==> config.mk <==
export PLATFORM = asap7
export DESIGN_NAME = packet_sequencer
export DESIGN_NICKNAME = d
export VERILOG_FILES = /design/src/rtl/packet_seq_pkg.sv /design/src/rtl/seq_watchdog.sv /design/src/rtl/packet_sequencer.sv
export SDC_FILE = /design/constraint.sdc
export NUM_CORES = 1
export LEC_CHECK = 0
export ABC_AREA = 1
export ABC_CLOCK_PERIOD_IN_PS = 1030
export BUFFER_PORTS_ARGS = -buffer_cell BUFx2_ASAP7_75t_R
export CELL_PAD_IN_SITES_DETAIL_PLACEMENT = 0
export CELL_PAD_IN_SITES_GLOBAL_PLACEMENT = 2
export CORE_ASPECT_RATIO = 0.75
export CORE_MARGIN = 1.5
export CORE_UTILIZATION = 24
export CORNER = TC
export CTS_CLUSTER_DIAMETER = 40
export CTS_CLUSTER_SIZE = 8
export DETAILED_ROUTE_END_ITERATION = 10
export GPL_TIMING_DRIVEN = 0
export PLACE_DENSITY = 0.7
export SYNTH_ARGS = -nofsm -noshare
export SYNTH_HDL_FRONTEND = slang
export SYNTH_HIERARCHICAL = 1
export SYNTH_MINIMUM_KEEP_SIZE = 0
export SYNTH_SLANG_ARGS = --single-unit
==> constraint.sdc <==
# times in ps, capacitances in fF
create_clock -name clock -period 1030 [get_ports clock]
set_input_delay 51.5 -clock clock [delete_from_list [all_inputs] [get_ports clock]]
set_output_delay 51.5 -clock clock [all_outputs]
set_load 0.5 [all_outputs]
==> src/rtl/packet_seq_pkg.sv <==
// Shared types for the packet sequencer: FSM states, outcome codes, default widths.
// Latency: n/a (types only).
// Backpressure: n/a.
package packet_seq_pkg;

    localparam int WORD_WIDTH_DEF = 16;
    localparam int HOP_WIDTH_DEF  = 8;

    typedef enum logic [3:0] {
        S_IDLE,
        S_DCHK_EN,
        S_DCHK_GO,
        S_DCHK_WAIT,
        S_DECIDE,
        S_NH_EN,
        S_NH_GO,
        S_NH_WAIT,
        S_TX_WAIT,
        S_DELIVER,
        S_DROP,
        S_FIN
    } seq_state_t;

    typedef enum logic [1:0] {
        RES_NONE      = 2'd0,
        RES_DELIVERED = 2'd1,
        RES_FORWARDED = 2'd2,
        RES_DROPPED   = 2'd3
    } result_t;

    typedef enum logic [1:0] {
        DROP_NONE        = 2'd0,
        DROP_HOP_LIMIT   = 2'd1,
        DROP_NO_NEXT_HOP = 2'd2,
        DROP_TIMEOUT     = 2'd3
    } drop_reason_t;

endpackage

==> src/rtl/seq_watchdog.sv <==
// Wait-state watchdog: counts cycles spent waiting and flags expiry on the TIMEOUT-th one.
// Latency: expired is combinational from the registered count.
// Backpressure: none; clear has priority over counting.
module seq_watchdog #(
    parameter int TIMEOUT = 255
) (
    input  logic clock,
    input  logic nrst,
    input  logic clear,
    input  logic count_en,
    output logic expired
);

    localparam int CW = (TIMEOUT > 1) ? $clog2(TIMEOUT) : 1;
    localparam logic [CW-1:0] LAST = CW'(TIMEOUT - 1);

    logic [CW-1:0] count;

    always_ff @(posedge clock or negedge nrst) begin
        if (!nrst) begin
            count <= '0;
        end else if (clear) begin
            count <= '0;
        end else if (count_en && (count != LAST)) begin
            count <= count + CW'(1);
        end
    end

    assign expired = count_en && !clear && (count == LAST);

endmodule

==> src/rtl/packet_sequencer.sv <==
// Per-packet controller: destination check, next-hop select, then deliver / forward / drop.
// Latency: start to deliver pulse 5 cycles best case; done pulse one cycle after outcome.
// Backpressure: tx_req held until tx_ack; starts while busy are dropped; watchdog bounds every wait.
module packet_sequencer
    import packet_seq_pkg::*;
#(
    parameter int WORD_WIDTH = WORD_WIDTH_DEF,
    parameter int HOP_WIDTH  = HOP_WIDTH_DEF,
    parameter int MAX_HOPS   = 15,
    parameter int TIMEOUT    = 255
) (
    input  logic                  clock,
    input  logic                  nrst,
    input  logic                  en,
    input  logic                  start,
    input  logic [WORD_WIDTH-1:0] MY_NODE_ID,
    input  logic [WORD_WIDTH-1:0] pkt_dest_id,
    input  logic [HOP_WIDTH-1:0]  pkt_hop_count,
    output logic                  dchk_en,
    output logic                  dchk_start,
    output logic [WORD_WIDTH-1:0] dchk_dest_id,
    input  logic                  dchk_done,
    input  logic                  dchk_iamDest,
    output logic                  nh_en,
    output logic                  nh_start,
    input  logic                  nh_done,
    input  logic                  nh_valid,
    input  logic [WORD_WIDTH-1:0] nh_id,
    output logic                  deliver,
    output logic                  tx_req,
    input  logic                  tx_ack,
    output logic [WORD_WIDTH-1:0] tx_next_hop,
    output logic [HOP_WIDTH-1:0]  tx_hop_count,
    output logic                  busy,
    output logic                  done,
    output logic [1:0]            result,
    output logic [1:0]            drop_reason
);

    localparam logic [HOP_WIDTH-1:0] MAX_HOPS_W = HOP_WIDTH'(MAX_HOPS);

    seq_state_t           state;
    logic [HOP_WIDTH-1:0] hop_q;
    logic                 iam_dest_q;
    logic                 in_wait;
    logic                 wd_clear;
    logic                 wd_expired;

    // Address matching lives in the external check unit; the node ID is not needed here.
    logic unused_node_id;
    assign unused_node_id = ^MY_NODE_ID;

    always_comb begin
        in_wait  = (state == S_DCHK_WAIT) || (state == S_NH_WAIT) || (state == S_TX_WAIT);
        wd_clear = !in_wait
                 || ((state == S_DCHK_WAIT) && dchk_done)
                 || ((state == S_NH_WAIT)   && nh_done)
                 || ((state == S_TX_WAIT)   && tx_ack);
    end

    seq_watchdog #(
        .TIMEOUT (TIMEOUT)
    ) u_watchdog (
        .clock    (clock),
        .nrst     (nrst),
        .clear    (wd_clear),
        .count_en (in_wait),
        .expired  (wd_expired)
    );

    // Outputs are registered alongside the state transition so they match the state they decode.
    always_ff @(posedge clock or negedge nrst) begin
        if (!nrst) begin
            state        <= S_IDLE;
            hop_q        <= '0;
            iam_dest_q   <= 1'b0;
            dchk_en      <= 1'b0;
            dchk_start   <= 1'b0;
            dchk_dest_id <= '0;
            nh_en        <= 1'b0;
            nh_start     <= 1'b0;
            deliver      <= 1'b0;
            tx_req       <= 1'b0;
            tx_next_hop  <= '0;
            tx_hop_count <= '0;
            busy         <= 1'b0;
            done         <= 1'b0;
            result       <= RES_NONE;
            drop_reason  <= DROP_NONE;
        end else begin
            dchk_en    <= 1'b0;
            dchk_start <= 1'b0;
            nh_en      <= 1'b0;
            nh_start   <= 1'b0;
            deliver    <= 1'b0;
            done       <= 1'b0;
            case (state)
                S_IDLE: begin
                    if (en && start) begin
                        dchk_dest_id <= pkt_dest_id;
                        hop_q        <= pkt_hop_count;
                        result       <= RES_NONE;
                        drop_reason  <= DROP_NONE;
                        dchk_en      <= 1'b1;
                        busy         <= 1'b1;
                        state        <= S_DCHK_EN;
                    end
                end
                S_DCHK_EN: begin
                    dchk_start <= 1'b1;
                    state      <= S_DCHK_GO;
                end
                S_DCHK_GO: begin
                    state <= S_DCHK_WAIT;
                end
                S_DCHK_WAIT: begin
                    if (dchk_done) begin
                        iam_dest_q <= dchk_iamDest;
                        state      <= S_DECIDE;
                    end else if (wd_expired) begin
                        result      <= RES_DROPPED;
                        drop_reason <= DROP_TIMEOUT;
                        state       <= S_DROP;
                    end
                end
                S_DECIDE: begin
                    if (iam_dest_q) begin
                        deliver <= 1'b1;
                        result  <= RES_DELIVERED;
                        state   <= S_DELIVER;
                    end else if (hop_q >= MAX_HOPS_W) begin
                        result      <= RES_DROPPED;
                        drop_reason <= DROP_HOP_LIMIT;
                        state       <= S_DROP;
                    end else begin
                        nh_en <= 1'b1;
                        state <= S_NH_EN;
                    end
                end
                S_NH_EN: begin
                    nh_start <= 1'b1;
                    state    <= S_NH_GO;
                end
                S_NH_GO: begin
                    state <= S_NH_WAIT;
                end
                S_NH_WAIT: begin
                    if (nh_done) begin
                        if (nh_valid) begin
                            tx_next_hop  <= nh_id;
                            tx_hop_count <= (hop_q == '1) ? hop_q : hop_q + HOP_WIDTH'(1);
                            tx_req       <= 1'b1;
                            state        <= S_TX_WAIT;
                        end else begin
                            result      <= RES_DROPPED;
                            drop_reason <= DROP_NO_NEXT_HOP;
                            state       <= S_DROP;
                        end
                    end else if (wd_expired) begin
                        result      <= RES_DROPPED;
                        drop_reason <= DROP_TIMEOUT;
                        state       <= S_DROP;
                    end
                end
                S_TX_WAIT: begin
                    if (tx_ack) begin
                        tx_req <= 1'b0;
                        result <= RES_FORWARDED;
                        done   <= 1'b1;
                        state  <= S_FIN;
                    end else if (wd_expired) begin
                        tx_req      <= 1'b0;
                        result      <= RES_DROPPED;
                        drop_reason <= DROP_TIMEOUT;
                        state       <= S_DROP;
                    end
                end
                S_DELIVER: begin
                    done  <= 1'b1;
                    state <= S_FIN;
                end
                S_DROP: begin
                    done  <= 1'b1;
                    state <= S_FIN;
                end
                S_FIN: begin
                    busy  <= 1'b0;
                    state <= S_IDLE;
                end
                default: begin
                    busy  <= 1'b0;
                    state <= S_IDLE;
                end
            endcase
        end
    end

endmodule

---- Word level (Yosys, flattened, before mapping) ----
Cells that the tools add are included.
storage, ports and cells
  bits in registers ....................... 73
  input port bits ......................... 65
  output and inout bits ................... 52
  word-level logic and storage cells ...... 118
cells by class
  add/sub/neg operators ................... 2
  $lt $le $gt $ge ......................... 1
  eq/ne operators ......................... 23
  multiplexer cells ....................... 47
  bitwise gates (word level) .............. 1
  reductions and logical operators ........ 27
operators by type and width
  operator               number
  $pmux W4 S10           1
  $mux W2                16
  $mux W4                7
  $mux W8                3
  $pmux W2 S5            2
  $add A8 B1 Y8 const B  2
  $eq A4 B3 Y1 const B   4
  $eq A8 B8 Y1 const B   2
  $mux W1                15
  $ne A2 B2 Y1 const B   7
  $eq A4 B4 Y1 const B   3
  $reduce_or A10 Y1      1
  $eq A4 B2 Y1 const B   2
  $ge A8 B4 Y1 const B   1
  $ne A8 B8 Y1 const B   1
  $logic_and A1 B1 Y1    7
  $reduce_and A7 Y1      1
  $ne A3 B3 Y1 const B   2
  $pmux W1 S2            3
  $reduce_and A2 Y1      3
  $logic_or A1 B1 Y1     5
  $reduce_and A5 Y1      1
  $reduce_bool A5 Y1     1
  $eq A4 B1 Y1 const B   1
  other kinds (8)        10

---- Depth between registers and ports, before layout ----
Gate-level depths: netlist (run 1).
  depth in word-level cells ............... 13
  depth in mapped cells ................... 14
  gate-level depth less buffers ........... 12

---- Cells and area by module ----
Netlist (run 1), hierarchy kept.
modules (own cells, without submodules)
  module            times used  cells an instance  area each (um2)  seq. area each (um2)
  packet_sequencer  1           361                49.485           24.640
  seq_watchdog      1           69                 9.302            3.033

---- Worst setup path before layout (run 1) ----
OpenSTA, ideal clock, no wires.
  kind .................................... register to register
  start ................................... reg state[1]
  end ..................................... reg state[2]
  setup time .............................. 8.7 ps
  data arrival time ....................... 425.0 ps
  data required time ...................... 1021.3 ps
  setup slack ............................. 596.3 ps
  stages on the path, launching flop included .. 13
  buffers on the path ..................... 1
  clock period less this slack ............ 433.7 ps
  path through ............................ DFFASRHQNx1 -> AND2x2 -> AND3x1 -> NOR2x1 -> NOR2x1 -> NAND3x1 -> INVx1 -> BUFx2 -> AND4x1 -> INVx1 -> NAND2x1 -> NOR2x1 -> OR3x1
on the way
  longest elaborated chain between the ends .. 13
  elaborated cells between the ends (all ways) .. 30
  classes of those cells .................. 11 x eq/ne; 5 x mux; 14 x reduce/logical
RTL lines
  element                                              RTL line                                                                source
  start: declaration                                   packet_sequencer.sv:42                                                  seq_state_t state;
  start signal: assignment                             packet_sequencer.sv:74                                                  state <= S_IDLE;
  start signal: assignment                             packet_sequencer.sv:106                                                 state <= S_DCHK_EN;
  start signal: assignment                             packet_sequencer.sv:111                                                 state <= S_DCHK_GO;
  $eq A4 B2 Y1 / $eq A4 B3 Y1 (equally long branches)  packet_sequencer.sv:54, packet_sequencer.sv:56, packet_sequencer.sv:57
  $logic_or A1 B1 Y1 (2 in a row)                      packet_sequencer.sv:54                                                  in_wait = (state == S_DCHK_WAIT) || (state == S_NH_WAIT) || (state == S_TX_WAIT);
  $logic_not A1 Y1                                     packet_sequencer.sv:55                                                  wd_clear = !in_wait
  $logic_or A1 B1 Y1                                   packet_sequencer.sv:56                                                  || ((state == S_DCHK_WAIT) && dchk_done)
  $logic_or A1 B1 Y1                                   packet_sequencer.sv:57                                                  || ((state == S_NH_WAIT) && nh_done)
  $logic_or A1 B1 Y1 *                                 packet_sequencer.sv:58                                                  || ((state == S_TX_WAIT) && tx_ack);
  net wd_clear                                         packet_sequencer.sv:46                                                  logic wd_clear;
  $logic_not A1 Y1 *                                   seq_watchdog.sv:29                                                      assign expired = count_en && !clear && (count == LAST);
  $logic_and A1 B1 Y1 * (2 in a row)                   seq_watchdog.sv:29
  net wd_expired                                       packet_sequencer.sv:47                                                  logic wd_expired;
  $mux W4 *                                            --
  $mux W4 (on tied branches)                           --
  $pmux W4 S10 *                                       packet_sequencer.sv:97                                                  case (state)
The timed path passes the listed nets; every way through them passes the cells marked *.
A chain may end at the register's enable or synchronous reset.

---- Worst setup path after layout (run 1) ----
Ends and elaborated chain as after synthesis.

==> results of run 1 <==
-- layer usage --
| layer | track usage (%) | wire length, um | vias to the layer above |
|---|---|---|---|
| M7 | 0 | 0 | - |
| M6 | 0 | 0 | 0 |
| M5 | 1.27 | 44 | 0 |
| M4 | 3.29 | 142 | 49 |
| M3 | 8.15 | 573 | 200 |
| M2 | 11.1 | 603 | 2337 |
| M1 | - | - | 1698 |
-- report_power, final --
part           switching, mW  total, mW  internal, mW
Combinational         0.0964      0.185        0.0881
Sequential            0.0291      0.152         0.123
Clock                 0.0324     0.0617        0.0293
-- path summary, 6_finish.rpt --
| path | startpoint | endpoint | depth (start not counted) |
|---|---|---|---|
| setup / recovery | state[1]$_DFFE_PN0P_ | state[2]$_DFFE_PN0P_ | 12 |
| setup reg to reg | state[1]$_DFFE_PN0P_ | state[2]$_DFFE_PN0P_ | 12 |
| min in group asynchronous | nrst | dchk_dest_id[10]$_DFFE_PN0P_ | 2 |
| max in group asynchronous | nrst | tx_next_hop[3]$_DFFE_PN0P_ | 3 |
| hold reg to reg | tx_hop_count[7]$_DFFE_PN0P_ | tx_hop_count[7]$_DFFE_PN0P_ | 1 |
| hold / removal | pkt_hop_count[1] | hop_q[1]$_DFFE_PN0P_ | 2 |
-- critical path: cells and delay by family, from the launching register on --
family	cells	cell delay [ps]
AND/OR/NAND/NOR	9	278
flip-flops	1	79
buffers and inverters	3	118
-- cells by family (layout without fill, tap and decap cells) --
kind of cell / Yosys count / after routing / synth area share [%]
compound gates: 102 / 102 / 18.1
simple gates: 152 / 152 / 25.2
flops: 73 / 73 / 47.1
xor+xnor: 2 / 2 / 0.546
buf+inv: 99 / 249 / 8.98
other cells: 2 / 73 / 0.149
-- flip-flops by register name (all words and copies together) (netlist names) --
| register | cells |
|---|---|
| dchk_start | 1 |
| dchk_dest_id | 16 |
| state | 4 |
| busy | 1 |
| tx_next_hop | 16 |
| drop_reason | 2 |
| deliver | 1 |
| result | 2 |
| done | 1 |
| nh_start | 1 |
| iam_dest_q | 1 |
| nh_en | 1 |
| hop_q | 8 |
| dchk_en | 1 |
| u_watchdog/count | 8 |
| tx_hop_count | 8 |
| tx_req | 1 |
-- through the flow --
| stage | hold slack, ps | total power, mW | setup slack, ps |
|---|---|---|---|
| 6_report | 5.32 | 0.398 | 549 |
| 5_1_grt | 0.0532 | 0.418 | 527 |
| 4_1_cts | 0.0621 | 0.402 | 546 |
| 3_5_place_dp | 57.8 | 0.339 | 547 |
| 3_3_place_gp | 57.3 | 0.338 | 547 |
| 2_1_floorplan | 30.3 | 0.288 | 596 |
-- synthesized netlist by cell type --
master | number | area [sq um]
NOR3x1 | 4 | 0.642
BUFx4f | 1 | 0.117
TIEHIx1 | 2 | 0.0875
BUFx3 | 6 | 0.525
AO21x1 | 52 | 4.55
INVx1 | 83 | 3.63
OR2x2 | 4 | 0.350
OR4x1 | 2 | 0.204
NOR2x1 | 70 | 6.12
BUFx2 | 3 | 0.219
AOI211x1 | 1 | 0.175
NAND3x1 | 9 | 1.44
OA21x2 | 2 | 0.204
NOR2x2 | 3 | 0.437
DFFASRHQNx1 | 73 | 27.7
AND2x4 | 3 | 0.437
BUFx6f | 4 | 0.583
AOI21x1 | 12 | 1.40
AND4x1 | 3 | 0.306
AO22x1 | 1 | 0.131
INVx5 | 2 | 0.204
OA22x2 | 2 | 0.292
NAND2x2 | 2 | 0.292
AND2x2 | 8 | 0.700
AND3x2 | 1 | 0.102
OR3x1 | 5 | 0.437
AOI22x1 | 2 | 0.292
AND3x1 | 7 | 0.612
NAND2x1 | 31 | 2.71
OAI21x1 | 27 | 3.15
XOR2x2 | 2 | 0.321
OAI22x1 | 3 | 0.437
-- cell type report --
class	instances	area, sq um	share of cell area (%)
repair buffers	134	10.3	13.3
clock buffers	12	1.50	1.95
multi-input cells	256	25.7	33.5
tie cells	73	3.19	4.15
well taps	98	2.86	3.72
flip-flops and latches	73	27.7	36.0
clock inverters	4	0.394	0.512
plain buffers	14	1.44	1.88
inverters	85	3.83	4.99
-- repair_timing --
action,4_1_cts,5_1_grt
setup endpoints to repair,0,0
hold endpoints to repair,17,30
hold buffers,2,30
setup buffers,0,0
==> flow_metrics.py, run 1 <==
metrics = {
    "outcome": {
        "status": "finished clean",
    },
    "clocking": {
        "cts_tree": "built",
        "htree_levels": 3,
        "clock_latency_ps": 65,
        "cts-buffers-inserted": 9,
        "root_buffer": "BUFx4",
        "cts_resized": 0,
        "cts.sinks": 73,
        "cts.clk_slew.worst_paths_ps": 25,
        "clk_path_buf_depth": 2,
    },
    "sta": {
        "setup_viol_count_final": 0,
        "worstMarginPinSlew_ps": 106,
        "finalSetupTns_ps": 0,
        "min_period_ps": 481,
        "slew_viol_final": 0,
        "clock_skew_ps": 4.72,
        "post-route-period-util_pct": 46.7,
        "fmax_mhz": 2080,
        "max-slew-margin-rel_pct": 66.7,
        "hold_viol": 0,
        "rsz0062_at_grt": "no",
    },
    "floorplanning": {
        "start_util_pct": 24.6,
        "chipHeight_um": 16.6,
        "std_cell_rows": 49,
        "io_pins": 117,
        "core_region_area_sq_um": 239,
        "die_x_um": 21.1,
        "dieArea_sq_um": 349,
    },
    "place": {
        "placed_cell_area_sq_um": 72.7,
        "port_buffers": 100,
        "dp_cells": 701,
        "gp_congestion": 0.549,
        "dp_hpwl_mm": 1.08,
    },
    "drt": {
        "finalWirelength_mm": 1.36,
        "drt_pass1_iterations": 3,
        "final_antenna_net_count": 0,
        "vias": 4284,
        "wl_per_cell_um": 1.82,
        "avgViaCountPerCell": 5.72,
        "drtIter0Drc": 53,
        "drcViolationCount": 0,
    },
    "hold_path": {
        "min-delay-path-class": "in -> reg",
    },
    "global_route": {
        "first_global_vias": 4006,
        "grt_pass1_wl_mm": 2.12,
        "grt_overflow": 0,
        "grt_use_total_pct": 4.80,
        "grt_max_degree": 31,
    },
    "final_layout": {
        "layout-drive-gt1-share_pct": 29.6,
        "fin_nets": 711,
        "fillers": 1166,
        "fin_cells": 749,
        "post-route-util_pct": 32.2,
        "final_cell_area_sq_um": 76.9,
        "antenna_cells": 0,
        "syn_to_final_growth_pct": 30.8,
        "final_cell_mix": "BUFx2 (135), INVx1 (83), DFFASRHQNx1 (73), TIEHIx1 (73), NOR2x1 (70)",
        "final_common_cell": "BUFx2",
    },
    "setup_path": {
        "cp-start-kind": "register",
        "cp.arrival_ps": 544,
        "cp.required_ps": 1093,
        "critical_path.slowest_cell": "DFFASRHQNx1",
        "rrSetupSlack_ps": 549,
        "slowest_delay_ps": 79,
        "end_kind": "register",
        "worstPathCellList": "AND2x2, AND3x1, NOR2x1, NOR2x1, NAND3x1, INVx1, BUFx2, AND4x1, INVx1, NAND2x1, NOR2x1, OR3x1",
        "crit_type": "reg -> reg",
        "path_max_fanout": 10,
        "crit_top_cell": "NOR2x1",
    },
    "yosys": {
        "synth.avg_cell_area_sq_um": 0.137,
        "synth_cells": 430,
        "yosysSeqAreaShare_pct": 47.1,
        "synth-seq-cells": 73,
        "ys_types": 32,
        "synth_area_sq_um": 58.8,
        "yosysWarnings": 33,
    },
    "flow_run": {
        "maxCapViolCount": 0,
    },
    "power_and_ir_drop": {
        "power_leakage_nw": 54.7,
        "power.density_nw_per_um2": 5180,
        "peakVddDrop_v": 0.000996,
    },
}
Note: power is estimated with default switching activity, not from simulation.
==> inputs of run 2 (changes only) <==
--- a/config.mk
+++ b/config.mk
@@ -6,7 +6,7 @@
 export NUM_CORES = 1
 export LEC_CHECK = 0
 export ABC_AREA = 1
-export ABC_CLOCK_PERIOD_IN_PS = 1030
+export ABC_CLOCK_PERIOD_IN_PS = 480
 export BUFFER_PORTS_ARGS = -buffer_cell BUFx2_ASAP7_75t_R
 export CELL_PAD_IN_SITES_DETAIL_PLACEMENT = 0
 export CELL_PAD_IN_SITES_GLOBAL_PLACEMENT = 2
==> constraint.sdc (replaced) <==
# times in ps, capacitances in fF
create_clock -name clock -period 480 [get_ports clock]
set_input_delay 24 -clock clock [delete_from_list [all_inputs] [get_ports clock]]
set_output_delay 24 -clock clock [all_outputs]
set_load 0.5 [all_outputs]
==> run 2 against run 1 <==
Critical path depth stayed put. Sequential share of layout area is 1.9 points lower. Routed wire length grew 2.9%. Sequential power up 110%. Combinational power grew 120%. Clock-buffer cell count did not move. Power rose by 120%. Critical path type unchanged. Critical endpoint unchanged. Largest cell class unchanged.
==> flow_metrics.py, run 2 (synthesis gave the netlist of run 1 again) <==
metrics = {
    "sta": {
        "hold_viol": 0,
        "hold_ws_ps": 5.63,
        "clock_skew_ps": 4.76,
        "setup_viol_count_final": 0,
        "rsz0062_at_grt": "no",
        "max-slew-margin-rel_pct": 66.7,
        "min_period_ps": 461,
        "fmax_mhz": 2170,
        "post-route-period-util_pct": 96.0,
        "slew_viol_final": 0,
        "worstMarginPinSlew_ps": 106,
        "fin_ws_ps": 19.4,
    },
    "setup_path": {
        "crit_top_cell": "NOR2x1",
        "crit_type": "reg -> reg",
        "critical_path.slowest_cell": "DFFASRHQNx1",
        "slowest_delay_ps": 74,
        "cp-start-kind": "register",
        "cp.arrival_ps": 524,
        "worstPathCellList": "AND2x2, AND3x1, NOR2x1, NOR2x1, NAND3x1, INVx1, BUFx3, AND4x1, INVx1, NAND2x1, NOR2x1, OR3x1",
        "cp.required_ps": 543,
        "end_kind": "register",
        "path_max_fanout": 10,
    },
    "final_layout": {
        "syn_to_final_growth_pct": 38.2,
        "reg_top3": "dchk_dest_id x16, tx_next_hop x16",
        "final_common_cell": "BUFx2",
        "post-route-util_pct": 34.1,
        "fin_cells": 808,
        "fin_nets": 770,
        "final_cell_area_sq_um": 81.3,
        "antenna_cells": 0,
        "layout-drive-gt1-share_pct": 35.5,
        "final_cell_mix": "BUFx2 (190), INVx1 (83), DFFASRHQNx1 (73), TIEHIx1 (73), NOR2x1 (70)",
    },
    "clocking": {
        "cts.clk_slew.worst_paths_ps": 25,
        "clock_latency_ps": 65,
        "clk_path_buf_depth": 2,
        "cts_tree": "built",
        "cts-buffers-inserted": 9,
        "cts.sinks": 73,
        "root_buffer": "BUFx4",
        "htree_levels": 3,
    },
    "place": {
        "dpl_worst_slack_ps": -2.51,
        "dp_hpwl_mm": 1.08,
        "gp_congestion": 0.549,
        "port_buffers": 100,
        "dp_cells": 701,
        "placed_cell_area_sq_um": 72.7,
    },
    "drt": {
        "drtIter0Drc": 45,
        "vias": 4528,
        "drcViolationCount": 0,
        "wl_per_cell_um": 1.74,
        "finalWirelength_mm": 1.40,
        "final_antenna_net_count": 0,
        "drt_pass1_iterations": 3,
        "avgViaCountPerCell": 5.60,
    },
    "power_and_ir_drop": {
        "p_sw_share_pct": 39.4,
        "p_int_uw": 527,
        "comb_power_share_pct": 47.4,
        "power_leakage_nw": 58.9,
        "peakVddDrop_v": 0.00228,
        "power.density_nw_per_um2": 10700,
        "pwr-share-clk_pct": 15.3,
        "p_seq_share_pct": 37.3,
        "switching_power_uw": 343,
    },
    "global_route": {
        "grt_pass1_wl_mm": 2.21,
        "grt_use_total_pct": 4.94,
        "grtUsagem4_pct": 2.61,
        "grt-busiest-layer": "M2",
        "use_m3_pct": 8.84,
        "first_global_vias": 4375,
        "grt.m2_usage_pct": 11.7,
        "grt_overflow": 0,
        "grt_max_degree": 31,
    },
    "floorplanning": {
        "io_pins": 117,
        "core_region_area_sq_um": 239,
        "start_util_pct": 24.6,
        "std_cell_rows": 49,
        "die_x_um": 21.1,
        "chipHeight_um": 16.6,
        "dieArea_sq_um": 349,
    },
    "flow_run": {
        "maxCapViolCount": 0,
    },
    "hold_path": {
        "min-delay-path-class": "in -> reg",
    },
    "outcome": {
        "status": "finished clean",
    },
}
[run 2: changes by cell type in the layout (fill, tap and decap cells not counted)]
cell and change:
BUFx2 +55, BUFx3 +4
[run 2: metal layers]
metal	vias up	share of wire [%]	wire length, um
M1	1816	-	-
M2	2463	44	622
M3	200	44	614
M4	49	9.3	130
M5	0	2.7	38
M6	0	0	0
M7	-	0	0
[run 2: power by group through the flow]
stage               Sequential [mW]  Clock, mW  Combinational (mW)
floorplan                     0.324          0               0.294
finish                        0.325      0.133               0.413
global route                  0.330      0.142               0.440
detailed placement            0.332          0               0.396
global placement              0.332          0               0.393
CTS                           0.328      0.137               0.411
[run 2: worst max-delay path: cells and delay by family (launching register included)]
| kind | cells | cell delay, ps |
|---|---|---|
| flops | 1 | 74 |
| simple gates | 9 | 272 |
| buf+inv | 3 | 109 |
[run 2: metrics by stage]
| step | total power, mW | TNS (ps) |
|---|---|---|
| 2_1_floorplan | 0.618 | 0 |
| 3_3_place_gp | 0.725 | -2.62 |
| 3_5_place_dp | 0.728 | -2.51 |
| 5_1_grt | 0.913 | 0 |
| 4_1_cts | 0.875 | 0 |
| 6_report | 0.871 | 0 |
[run 2: path summary, 6_finish.rpt]
kind                                        startpoint                      endpoint  slack [ps]  cells after the start
max                               state[0]$_DFFE_PN0P_          state[2]$_DFFE_PN0P_          19                     12
min reg2reg                tx_hop_count[7]$_DFFE_PN0P_   tx_hop_count[7]$_DFFE_PN0P_          56                      1
min                                              start          state[0]$_DFFE_PN0P_           6                      4
max in group asynchronous                         nrst          hop_q[3]$_DFFE_PN0P_         427                      4
min in group asynchronous                         nrst  dchk_dest_id[11]$_DFFE_PN0P_           6                      4
max reg2reg                       state[0]$_DFFE_PN0P_          state[2]$_DFFE_PN0P_          19                     12
[run 2: final cells by class]
| class | instances | area (sq um) |
|---|---|---|
| fill | 1187 | 157 |
| sequential | 73 | 27.7 |
| multi-input combinational | 256 | 25.7 |
| timing repair buffer | 193 | 14.6 |
| inverter | 85 | 3.83 |
| tie | 73 | 3.19 |
| tap | 98 | 2.86 |
| clock buffer | 12 | 1.50 |
| buffer | 14 | 1.46 |
| clock inverter | 4 | 0.394 |
[run 2: timing repair]
item / in CTS / in global routing
setup buffers: 0 / 3
pin swaps: 0 / 0
gates resized for setup: 1 / 0
hold buffers: 88 / 0
endpoints found under the setup margin: 2 / 4
hold endpoints to repair: 60 / 0
